$ cat config.mk
export PLATFORM = ihp-sg13g2
export DESIGN_NAME = fg_profile_sequencer
export DESIGN_NICKNAME = d
export VERILOG_FILES = /design/src/rtl/fg_profile_sequencer.sv
export SDC_FILE = /design/constraint.sdc
export NUM_CORES = 1
export LEC_CHECK = 0
export BUFFER_PORTS_ARGS = -buffer_cell sg13g2_buf_2
export CORE_MARGIN = 17
export CORE_UTILIZATION = 30
export CTS_CLUSTER_DIAMETER = 30
export DETAILED_ROUTE_END_ITERATION = 12
export GPL_TIMING_DRIVEN = 0
export HOLD_SLACK_MARGIN = 0.1
export SYNTH_ARGS = -nofsm -noshare
export SYNTH_HDL_FRONTEND = slang
export SYNTH_SLANG_ARGS = --single-unit
$ cat constraint.sdc
create_clock -name clk_i -period 2.53 [get_ports clk_i]
set_input_delay 0.1265 -clock clk_i [delete_from_list [all_inputs] [get_ports clk_i]]
set_output_delay 0.1265 -clock clk_i [all_outputs]
set_load 0.005 [all_outputs]
$ cat src/rtl/fg_profile_sequencer.sv
// Profile sequencer for the function generator: stores NUM_SLOTS config words,
// steps through them on start, dwelling a programmed number of output samples per step.
module fg_profile_sequencer #(
  parameter int unsigned CONFIG_REG_BITWIDTH = 64,
  parameter int unsigned NUM_SLOTS           = 4,
  parameter int unsigned SLOT_BITS           = 2,
  parameter int unsigned DWELL_BITWIDTH      = 16
) (
  input  logic                           clk_i,
  input  logic                           rstn_i,
  input  logic                           wr_valid_i,
  output logic                           wr_ready_o,
  input  logic [SLOT_BITS-1:0]           wr_slot_i,
  input  logic [2:0]                     wr_byte_i,
  input  logic [7:0]                     wr_data_i,
  input  logic                           start_i,
  input  logic                           stop_i,
  input  logic                           loop_i,
  input  logic [SLOT_BITS-1:0]           last_slot_i,
  input  logic [DWELL_BITWIDTH-1:0]      dwell_i,
  input  logic                           sample_strb_i,
  output logic [CONFIG_REG_BITWIDTH-1:0] CR_bus_o,
  output logic                           fg_enable_o,
  output logic [SLOT_BITS-1:0]           active_slot_o,
  output logic                           busy_o,
  output logic                           done_strb_o
);

  localparam int unsigned NUM_BYTES = CONFIG_REG_BITWIDTH / 8;

  typedef enum logic [1:0] {
    ST_IDLE = 2'd0,
    ST_LOAD = 2'd1,
    ST_RUN  = 2'd2,
    ST_DONE = 2'd3
  } state_t;

  state_t                           state_q, state_d;
  logic [CONFIG_REG_BITWIDTH-1:0]   slot_q [NUM_SLOTS];
  logic [CONFIG_REG_BITWIDTH-1:0]   cr_q, cr_d;
  logic [SLOT_BITS-1:0]             act_q, act_d, slot_nxt;
  logic [DWELL_BITWIDTH-1:0]        cnt_q, cnt_d, dwell_m1;
  logic                             en_q, en_d;
  logic                             busy_q, busy_d;
  logic                             done_q, done_d;
  logic                             wr_en, byte_ok;

  assign CR_bus_o      = cr_q;
  assign fg_enable_o   = en_q;
  assign active_slot_o = act_q;
  assign busy_o        = busy_q;
  assign done_strb_o   = done_q;

  // The profile on the bus is write-protected while a sequence is using it.
  always_comb begin
    wr_ready_o = 1'b1;
    if (state_q == ST_LOAD || state_q == ST_RUN) begin
      wr_ready_o = (wr_slot_i != act_q);
    end
  end

  assign wr_en   = wr_valid_i && wr_ready_o;
  assign byte_ok = (32'(wr_byte_i) < NUM_BYTES);

  always_ff @(posedge clk_i or negedge rstn_i) begin
    if (!rstn_i) begin
      for (int i = 0; i < NUM_SLOTS; i++) begin
        slot_q[i] <= '0;
      end
    end else if (wr_en && byte_ok) begin
      slot_q[wr_slot_i][8*wr_byte_i +: 8] <= wr_data_i;
    end
  end

  // Dwell of zero behaves as one sample per step.
  assign dwell_m1 = (dwell_i == '0) ? '0 : dwell_i - DWELL_BITWIDTH'(1);
  assign slot_nxt = act_q + SLOT_BITS'(1);

  always_ff @(posedge clk_i or negedge rstn_i) begin
    if (!rstn_i) begin
      state_q <= ST_IDLE;
      cr_q    <= '0;
      act_q   <= '0;
      cnt_q   <= '0;
      en_q    <= 1'b0;
      busy_q  <= 1'b0;
      done_q  <= 1'b0;
    end else begin
      state_q <= state_d;
      cr_q    <= cr_d;
      act_q   <= act_d;
      cnt_q   <= cnt_d;
      en_q    <= en_d;
      busy_q  <= busy_d;
      done_q  <= done_d;
    end
  end

  always_comb begin
    state_d = state_q;
    cr_d    = cr_q;
    act_d   = act_q;
    cnt_d   = cnt_q;
    en_d    = en_q;
    done_d  = 1'b0;

    case (state_q)
      ST_IDLE: begin
        en_d = 1'b0;
        if (start_i) begin
          state_d = ST_LOAD;
          cr_d    = slot_q[0];
          act_d   = '0;
          cnt_d   = '0;
        end
      end
      ST_LOAD: begin
        state_d = ST_RUN;
        en_d    = 1'b1;
      end
      ST_RUN: begin
        if (sample_strb_i) begin
          // >= keeps the counter bounded if dwell_i is lowered mid-step.
          if (cnt_q >= dwell_m1) begin
            cnt_d = '0;
            en_d  = 1'b0;
            if (act_q != last_slot_i) begin
              state_d = ST_LOAD;
              cr_d    = slot_q[slot_nxt];
              act_d   = slot_nxt;
            end else if (loop_i) begin
              state_d = ST_LOAD;
              cr_d    = slot_q[0];
              act_d   = '0;
            end else begin
              state_d = ST_DONE;
              done_d  = 1'b1;
            end
          end else begin
            cnt_d = cnt_q + DWELL_BITWIDTH'(1);
          end
        end
      end
      ST_DONE: begin
        state_d = ST_IDLE;
        en_d    = 1'b0;
      end
      default: begin
        state_d = ST_IDLE;
        en_d    = 1'b0;
      end
    endcase

    // Abort overrides every other transition; bus and slot index hold.
    if (stop_i) begin
      state_d = ST_IDLE;
      cr_d    = cr_q;
      act_d   = act_q;
      cnt_d   = cnt_q;
      en_d    = 1'b0;
      done_d  = 1'b0;
    end

    busy_d = (state_d != ST_IDLE);
  end

endmodule

# == Yosys cells after proc, flatten, opt, wreduce, memory -nomap -nowiden ==
# Index checks and enable logic that the tools add are counted.
# W data, S select, Z words.
# classes
add_sub_neg,4
n_lt_le_gt_ge,4
eq_ne,11
n_shift,2
mux,41
n_bitwise,3
reduce_logical,11
# op_table
op,n
$mux W64,8
$bwmux W256,1
$bmux W64 S2,1
$demux W64 S2,1
$pmux W64 S2,1
$mux W16,4
$shift A8 B34 Y64 const A,1
$shiftx A8 B34 Y64,1
$neg A6 Y34,1
$pmux W16 S2,1
$mux W2,11
$add A16 B1 Y16 const B,1
$ge A16 B16 Y1,1
$logic_not A16 Y1,1
$sub A16 B1 Y16 const B,1
$mux W1,10
$pmux W2 S4,1
$ge A3 B3 Y1 const B,2
$ne A3 B2 Y1 const B,2
$not A2 Y3,2
$reduce_and A6 Y1,1
$eq A2 B2 Y1 const B,2
$ne A2 B2 Y1,2
$ne A2 B2 Y1 const B,2
other kinds (15),17
# word_totals
ff_bits,343
in_bits,38
output_inout_bits,70

# == Longest topological paths before layout ==
# Gate-level depths: netlist of run 1.
# depth
depth_word,9
mapped_depth,14

# == Least setup slack after synthesis of run 1 ==
# No wires, ideal clock.
# synth_timing
path_kind,input to register
startpoint,in dwell_i[1]
endpoint,"reg cr_q[24], in the netlist CR_bus_o[24]"
setup_ps,118
arrival_ps,1946
t_required_ps,2412
slack_ps,466
stages,13
path_buffers,4
cell_sequence,buf_8 nor4_2 nand4_1 o21ai_1 a221oi_1 or4_1 o21ai_1 and4_1 a221oi_1 buf_4 buf_16 buf_16 mux2_1
# synth_between
elab_chain_len,5
# synth_lines
item,line,text
start: declaration,20,"input logic [DWELL_BITWIDTH-1:0] dwell_i,"
$sub A16 B1 Y16 or $logic_not A16 Y1 (tied branches),76,assign dwell_m1 = (dwell_i == '0) ? '0 : dwell_i - DWELL_BITWIDTH'(1);
$mux W16 (*),76,
$ge A16 B16 Y1 (*),124,if (cnt_q >= dwell_m1) begin
$ne A2 B1 Y1 (no source line) (*),--,
$reduce_and A6 Y1 (no source line) (*),--,
end signal: assignment,90,cr_q <= cr_d;
end: declaration,40,"logic [CONFIG_REG_BITWIDTH-1:0] cr_q, cr_d;"
# Every way passes the cells marked *; elsewhere a longest branch is shown, timed or not.
# A chain may end at the register's enable or synchronous reset.

# == Worst setup path after layout of run 1 ==
# layout_timing
startpoint,in dwell_i[3]
endpoint,"reg cr_q[49], in the netlist CR_bus_o[49]"
# The elaborated chain is that of the path after synthesis.

==> results of run 1 <==
==> cell type report <==
class / count / area share [%]
timing repair buffer: 243 / 5.51
sequential: 343 / 44.6
multi-input combinational: 875 / 30.4
inverter: 36 / 0.520
clock buffer: 130 / 14.8
clock inverter: 47 / 0.833
buffer: 141 / 3.38
==> repair_timing <==
item	CTS	global route
gates resized for setup	5	6
pin swaps	1	2
hold buffers	12	0
endpoints found under the hold margin	20	0
setup endpoints to repair	41	46
setup buffers	2	1
==> report_power, final <==
group / switching (W) / internal [W]
Sequential: 0.000443 / 0.00902
Combinational: 0.000966 / 0.00120
Clock: 0.00248 / 0.00708
Total: 0.00389 / 0.0173
==> synthesized netlist by cell type (all sizes together), types with 2 or more instances <==
| cell | number |
|---|---|
| a21o | 3 |
| a21oi | 26 |
| a221oi | 10 |
| a22oi | 67 |
| and2 | 10 |
| and4 | 4 |
| buf | 141 |
| dfrbpq | 343 |
| inv | 36 |
| mux2 | 374 |
| nand2 | 95 |
| nand2b | 24 |
| nand3 | 21 |
| nand3b | 2 |
| nand4 | 12 |
| nor2 | 49 |
| nor2b | 12 |
| nor3 | 11 |
| nor4 | 9 |
| o21ai | 120 |
| or2 | 8 |
| or3 | 3 |
| or4 | 3 |
| xnor2 | 5 |
| xor2 | 6 |
==> cell families after synthesis <==
kind of cell | after synthesis | synth area share [%]
mux | 374 | 22.8
flops | 343 | 56.6
simple gates | 264 | 7.60
compound gates | 226 | 7.52
buf+inv | 177 | 4.94
xor+xnor | 11 | 0.537
==> worst min-delay path: cells and delay by family <==
kind,cells,cell delay (ps)
simple gates,2,210
buf+inv,2,90
compound gates,1,80
==> per-layer routing <==
layer,wire [um],vias up
Metal3,33000,303
Metal5,32,-
Metal1,-,5997
Metal4,2080,4
Metal2,36600,5949
==> cells in the final DEF (no fill, tap or decap), types with 26 or more instances in the layout <==
cell	count
buf_1	260
a21oi_1	26
buf_2	98
inv_1	59
buf_16	120
dfrbpq_1	343
o21ai_1	120
mux2_1	374
nor2_1	48
nand2_1	95
a22oi_1	67
==> worst max-delay path by stage <==
| stage | from | endpoint |
|---|---|---|
| final | dwell_i[3] | CR_bus_o[49] |
| after global routing | cnt_q[3] | CR_bus_o[36] |
| after CTS | active_slot_o[0] | CR_bus_o[31] |
| after detailed placement | dwell_i[3] | CR_bus_o[31] |
| after global placement | rstn_i | cnt_q[4] |
| after floorplan | dwell_i[1] | CR_bus_o[24] |
==> sequential cells by signal (all words and copies together), names as in the netlist <==
signal	cells
CR_bus_o	64
busy_o	1
state_q	2
cnt_q	16
active_slot_o	2
fg_enable_o	1
done_strb_o	1
slot_q	256
==> per-stage QoR <==
stage	cells	area [um^2]	TNS (ps)
final	1815	37700	0
after global routing	1815	37700	0
after CTS	1814	37600	0
after detailed placement	1623	31500	-31660
after global placement	1484	30500	-632020
after floorplan	1395	29700	0
==> impl_metrics.ini, run 1 <==
[cts]
htreeDepth = 4
clock_latency_ps = 320
root_buffer = buf_16
cts_tree = done
cts_sinks = 343
clk_pin_slew_ps = 20
clock_path_buffers = 3
numCtsBuffers = 112

[timing]
hold-worst-slack_ps = 250
hold_viol_final = 0
setup_ws_ps = 179
rsz0062_at_grt = false
slew_violations = 0
period_share_pct = 92.9
max_freq_ghz = 0.425
tightest_slew_ps = 434
slew_headroom_pct = 82.7
setup_violations = 0
period_needed_ps = 2350
drv_fanout = 1
skew_ps = 7.54

[critical_path]
timing_worst_setup_path_type = in -> reg
cp_slowest_stage_delay_ps = 240
cp-start-kind = input port
critPathBufInv = 9
crit_cells = 18
r2r_end = CR_bus_o[49]
required_ps = 2730
critical_path.top_delay_family = buffers and inverters
arrival_ps = 2550
worstRegToRegCells = 15
path_cells = buf_4, buf_1, nor4_2, buf_2, nand4_1, buf_4, o21ai_1, a221oi_1, or4_1, o21ai_1, and4_1, a221oi_1, buf_4, buf_16, buf_8, buf_16, buf_2, mux2_1
r2r_start = cnt_q[3]
crit_path_frequent_cell = buf_4
rrSetupSlack_ps = 210
end_kind = flop
crit_fanout = 8
slowest_stage = or4_1

[grt]
grt_usage_pct = 7.57
busiest_layer = Metal2
grtUsagemetal2_pct = 18.1
grt_pass1_wl_um = 105000
antenna_found_initial = 0
grt_max_degree = 17
grtUsagemetal3_pct = 12.7
grt.overflow.total = 0
grtUsagemetal4_pct = 0.0587
grt_pass1_vias = 12900

[finish]
diodes = 0
area_growth_pct = 26.8
seq_area_um2 = 16800
multi_input_area_um2 = 11400
utilization_pct = 38.7
nets = 1790
drive_gt1_share_pct = 14.8
n_fill_cell = 5768

[logic_synthesis]
synth_ff_type = dfrbpq_1
synth.net_count = 1433
ys_ff_latch = 343
synth_area_um2 = 29700
synth.top_cell.area_share_pct = 56.6
synth_cell_type_count = 32
yosys_warnings = 1
yosysTopAreaCell = dfrbpq_1
yosys-top-cells-area = dfrbpq_1 (57%), mux2_1 (23%), o21ai_1 (3.7%), buf_1 (3.1%), a22oi_1 (2.4%)
syn_avg_cell_area_um2 = 21.3
ys_seq_area_share_pct = 56.6
syn_inst = 1395

[floorplanning]
fp-row-count = 82
die-area_um2 = 122000
initial_core_util_pct = 30.5
taps = 0
ios = 108
fp.dieW_um = 349
die_h_um = 349
coreArea_um2 = 97500

[drt]
post_drt_wl_per_cell_um = 39.5
wl_um = 71700
num_vias = 12300
drc = 0
via_per_inst = 6.75
drtAntennaViolNets = 0
first_iter_violations = 739
firstDrtPassIters = 5

[power_and_ir_drop]
ir_drop_mv = 11.8
finalPower_w = 0.0212
powerDensity_nw_per_um2 = 563
leakagePower_nw = 4070

[run_status]
violations = max-fanout violations
status = complete, but fails checks

[worst_hold_path]
holdCritStartpoint = loop_i
whs_path_depth = 5
hold_end = state_q[1]
hp-class = in -> reg

[placed_design]
place_congestion = 0.470
pre_cts_ws_ps = -794
hpwl_um = 52900
portBuffers = 89

[job]
cap_violations = 0
Power figures use the tool's default switching activity.
==> run 2: changes to the inputs <==
==> constraint.sdc (replaced) <==
create_clock -name clk_i -period 2.85 [get_ports clk_i]
set_input_delay 0.1425 -clock clk_i [delete_from_list [all_inputs] [get_ports clk_i]]
set_output_delay 0.1425 -clock clk_i [all_outputs]
set_load 0.005 [all_outputs]
==> run 2 against run 1 <==
  * The run still ends with max-fanout violations unresolved
  * Die area unchanged
  * Clock skew hardly changed
  * Sequential power shrank 11%
  * Cell area about the same
  * First-iteration DRC count up 8.8%
  * Final cell count about the same
  * Core utilization about the same
  * Flip-flop and latch count is the same
  * Clock power shrank 11%
  * Routed wire length decreased by 0.19%
  * Worst hold slack gained 13 ps
  * Critical endpoint unchanged
==> impl_metrics.ini, run 2 (synthesized netlist as in run 1, its figures left out) <==
[cts]
clock_path_buffers = 3
htreeDepth = 4
numCtsBuffers = 112
cts_sinks = 343
cts_tree = done
clock_latency_ps = 320
root_buffer = buf_16
clk_pin_slew_ps = 20

[timing]
tightest_slew_ps = 435
slew_headroom_pct = 82.7
hold_viol_final = 0
skew_ps = 7.50
slew_violations = 0
drv_fanout = 1
setup_violations = 0
hold-worst-slack_ps = 263
setup_ws_ps = 266
period_needed_ps = 2580
period_share_pct = 90.7
rsz0062_at_grt = false
max_freq_ghz = 0.387

[critical_path]
cp_slowest_stage_delay_ps = 240
crit_fanout = 8
cp-start-kind = input port
arrival_ps = 2780
required_ps = 3050
crit_path_frequent_cell = buf_4
timing_worst_setup_path_type = in -> reg
end_kind = flop
path_cells = buf_4, buf_1, nor4_2, buf_1, nand4_1, buf_4, o21ai_1, a221oi_1, or4_1, o21ai_1, and4_1, a221oi_1, buf_4, buf_16, buf_4, buf_16, buf_1, mux2_1
slowest_stage = or4_1

[floorplanning]
coreArea_um2 = 97500
fp-row-count = 82
initial_core_util_pct = 30.5
ios = 108
taps = 0
die-area_um2 = 122000
fp.dieW_um = 349
die_h_um = 349

[finish]
n_fill_cell = 5769
diodes = 0
layout_common_cells = mux2_1 (374), dfrbpq_1 (343), buf_1 (265)
area_growth_pct = 26.7
drive_gt1_share_pct = 14.5
largest_reg_flops = 256
max_flop_register = slot_q
design_area_um2 = 37600
final_common_cell = mux2_1
nets = 1789
fin_cells = 1814

[grt]
grt_usage_pct = 7.57
grt_pass1_wl_um = 105000
grt_max_degree = 17
antenna_found_initial = 0
grt.overflow.total = 0
grt_pass1_vias = 12900

[power_and_ir_drop]
powerDensity_nw_per_um2 = 500
leakagePower_nw = 4070
finalPower_w = 0.0188
ir_drop_mv = 10.5

[drt]
via_per_inst = 6.74
firstDrtPassIters = 5
dr.max_layer_used = Metal5
wl_metal4_um = 2080
metal3WireLength_um = 32900
first_iter_violations = 804
post_drt_wl_per_cell_um = 39.5
drtAntennaViolNets = 0
num_vias = 12200
wl_um = 71600
drc = 0
drt-metal2-wl_um = 36600

[placed_design]
dp.cells = 1623
pre_cts_ws_ps = -490
postPlaceCellArea_um2 = 31500
portBuffers = 89
place_congestion = 0.470
hpwl_um = 52900

[run_status]
status = complete, but fails checks
violations = max-fanout violations

[worst_hold_path]
hp-class = in -> reg

[job]
cap_violations = 0
-- run 2: final timing paths --
kind | startpoint | to | slack (ps) | cells after the start
worst min register to register | CR_bus_o[32] | CR_bus_o[32] | 310 | 1
worst max register to register | active_slot_o[0] | CR_bus_o[14] | 330 | 12
max in group asynchronous | rstn_i | slot_q[198] | 1760 | 5
min in group asynchronous | rstn_i | slot_q[74] | 460 | 3
worst max-delay path | dwell_i[3] | CR_bus_o[49] | 270 | 18
worst min-delay path | loop_i | state_q[1] | 260 | 5
-- run 2: critical path: cells and delay by family --
family / cells / cell delay, ps
AO/OA/AOI/OAI: 4 / 480
buffers and inverters: 9 / 1200
multiplexers: 1 / 180
AND/OR/NAND/NOR: 4 / 770
-- run 2: timing repair --
action / 4_1_cts / 5_1_grt
hold endpoints to repair: 20 / 0
hold buffers: 12 / 0
resized for setup: 1 / 2
setup endpoints to repair: 32 / 32
setup buffers: 0 / 2
pin swaps: 0 / 1
-- run 2: report_power, final --
group / switching (W) / internal (W)
clock: 0.00220 / 0.00629
combinational: 0.000853 / 0.00106
sequential: 0.000392 / 0.00801
-- run 2: area by class of cell --
type / count / area, um^2 / area share (%)
plain buffers: 141 / 1270 / 3.38
clock buffers: 130 / 5570 / 14.8
clock inverters: 47 / 314 / 0.834
inverters: 36 / 196 / 0.521
multi-input cells: 875 / 11400 / 30.4
flip-flops and latches: 343 / 16800 / 44.6
repair buffers: 242 / 2040 / 5.43
-- run 2: per-stage QoR --
step | utilization (%) | setup TNS [ps]
CTS | 38.6 | 0
finish | 38.6 | 0
global placement | 31.3 | -527740
global route | 38.6 | 0
floorplan | - | 0
detailed placement | 32.4 | -15240
-- run 2: metal layers --
| metal | GRT usage, % | up-vias |
|---|---|---|
| Metal1 | - | 6000 |
| Metal2 | 18.1 | 5911 |
| Metal3 | 12.7 | 317 |
| Metal4 | 0.0587 | 2 |
| Metal5 | 0 | - |
==> run 3: changes to the inputs <==
--- a/config.mk
+++ b/config.mk
@@ -5,6 +5,7 @@
 export SDC_FILE = /design/constraint.sdc
 export NUM_CORES = 1
 export LEC_CHECK = 0
+export ABC_AREA = 1
 export BUFFER_PORTS_ARGS = -buffer_cell sg13g2_buf_2
 export CORE_MARGIN = 17
 export CORE_UTILIZATION = 30
==> run 3 against run 2 <==
  * Synthesized area down 1.1%
  * Register-to-register slack worse by 150 ps
  * Power down 4.3%
  * Via count up 27%
  * The flow still finishes with violations (max-fanout violations)
  * Maximum frequency down 3.2%
  * Critical endpoint is now CR_bus_o[0]
==> impl_metrics.ini, run 3 <==
[grt]
antenna_found_initial = 0
grt.overflow.total = 0
grt_pass1_vias = 15000
grt_max_degree = 17
grt_usage_pct = 8.69
grt_pass1_wl_um = 119000

[logic_synthesis]
syn_inst = 1801
synth_ff_type = dfrbpq_1
synth.net_count = 1839
yosysTopAreaCell = dfrbpq_1
synth_most_common_cell = nand2_1
ys_ff_latch = 343
synth_commonest_cells = nand2_1 (431), dfrbpq_1 (343), o21ai_1 (322)
synth.top_cell.area_share_pct = 57.2
yosys-top-cells-area = dfrbpq_1 (57%), nand2_1 (11%), o21ai_1 (9.9%), a22oi_1 (4.0%), buf_1 (3.0%)
synth_area_um2 = 29400
syn_avg_cell_area_um2 = 16.3
yosys_warnings = 1
ys_seq_area_share_pct = 57.2
synth_cell_type_count = 32

[floorplanning]
fp.dieW_um = 347
die_h_um = 347
initial_core_util_pct = 30.3
ios = 108
taps = 0
fp-row-count = 82
coreArea_um2 = 96900
die-area_um2 = 120000

[timing]
hold-worst-slack_ps = 131
hold_viol_final = 0
skew_ps = 8.29
period_share_pct = 93.7
max_freq_ghz = 0.375
period_needed_ps = 2670
slew_violations = 0
setup_ws_ps = 180
setup_violations = 0
slew_headroom_pct = 77.3
drv_fanout = 1
tightest_slew_ps = 569

[finish]
max_flop_register = slot_q
nets = 2253
largest_reg_flops = 256
area_growth_pct = 27.9
drive_gt1_share_pct = 15.0
layout_common_cells = nand2_1 (431), dfrbpq_1 (343), o21ai_1 (322)
final_common_cell = nand2_1
multi_input_area_um2 = 10700
n_fill_cell = 5902
diodes = 0
seq_area_um2 = 16800

[power_and_ir_drop]
switching_share_pct = 19.4
power.internal_w = 0.0145
leakagePower_nw = 3990
ir_drop_mv = 10.9
p_switching_w = 0.00350
finalPower_w = 0.0180
powerDensity_nw_per_um2 = 479
clkPwrFrac_pct = 46.1
combPwrFrac_pct = 8.5
power.share.sequential_pct = 45.4

[placed_design]
portBuffers = 104
hpwl_um = 61700
pre_cts_ws_ps = -813
place_congestion = 0.470

[critical_path]
cp-start-kind = flop
arrival_ps = 2860
r2r_end = CR_bus_o[0]
required_ps = 3040
r2r_start = active_slot_o[0]
worstRegToRegCells = 13
timing_worst_setup_path_type = reg -> reg
end_kind = flop
crit_fanout = 8
rrSetupSlack_ps = 180

[drt]
wl_um = 82500
wl_metal4_um = 7570
drt-metal2-wl_um = 39500
drtAntennaViolNets = 0
num_vias = 15600
via_per_inst = 6.82
metal3WireLength_um = 35300
drc = 0
firstDrtPassIters = 5
first_iter_violations = 1377
post_drt_wl_per_cell_um = 36.2

[worst_hold_path]
whs_path_depth = 3
hold_end = slot_q[133]
hp-class = in -> reg
holdCritStartpoint = wr_data_i[5]

[cts]
clk_pin_slew_ps = 20
numCtsBuffers = 112
cts_tree = done
clock_latency_ps = 320
root_buffer = buf_16
cts_sinks = 343
clock_path_buffers = 3
htreeDepth = 4

[run_status]
violations = max-fanout violations
status = complete, but fails checks

[job]
cap_violations = 0
-- run 3: cell type report --
class	instances	area share (%)
clock buffers	123	14.3
multi-input cells	1199	28.4
plain buffers	138	3.35
flip-flops and latches	343	44.7
inverters	121	1.75
clock inverters	58	1.02
repair buffers	300	6.53
-- run 3: layer usage --
layer   global-route usage (%)  vias up  share of wire [%]
Metal3                    13.3      853                 43
Metal5                       0        -               0.17
Metal4                   0.846       17                9.2
Metal1                       -     7321                  -
Metal2                    21.5     7367                 48
-- run 3: timing repair --
item	CTS	global route
endpoints found under the hold margin	9	0
gates resized for setup	6	9
setup buffers	0	4
setup endpoints to repair	43	36
hold buffers	6	0
pin swaps	0	3
-- run 3: critical path, cell delays in order, from the launching register on --
cell and delay (ps):
dfrbpq_1 270, buf_1 150, buf_1 200, inv_1 170, buf_1 210, nor2_1 250, buf_1 170, buf_2 190
buf_1 200, buf_1 230, a21oi_1 110, a21oi_1 80, nand4_1 240, nand2_1 80
-- run 3: cell families after synthesis --
| group | Yosys count | synth area share, % |
|---|---|---|
| buffers and inverters | 259 | 6.52 |
| multiplexers | 1 | 0.0618 |
| AO/OA/AOI/OAI | 509 | 16.9 |
| flip-flops | 343 | 57.2 |
| AND/OR/NAND/NOR | 677 | 18.7 |
| XOR/XNOR | 12 | 0.593 |
-- run 3: metrics by stage --
stage	util (%)	area, um^2	instances	TNS (ps)
2_1_floorplan	-	29400	1801	0
3_3_place_gp	31.3	30300	1905	-527060
3_5_place_dp	32.7	31700	2091	-28390
4_1_cts	38.7	37500	2278	0
5_1_grt	38.8	37600	2282	-378
6_report	38.8	37600	2282	0
-- run 3: power groups by stage --
stage	clock, W	sequential (W)	combinational [W]
after floorplan	0	0.00809	0.000812
after global placement	0	0.00825	0.00139
after detailed placement	0	0.00819	0.00152
after CTS	0.00828	0.00816	0.00154
after global routing	0.00851	0.00823	0.00171
final	0.00830	0.00816	0.00153
-- run 3: worst max path at each step --
stage | startpoint | endpoint | cells past startpoint
floorplan | dwell_i[1] | CR_bus_o[23] | 22
global placement | rstn_i | CR_bus_o[47] | 1
detailed placement | dwell_i[1] | CR_bus_o[40] | 25
CTS | dwell_i[1] | CR_bus_o[37] | 23
global route | dwell_i[1] | CR_bus_o[51] | 27
finish | active_slot_o[0] | CR_bus_o[0] | 13
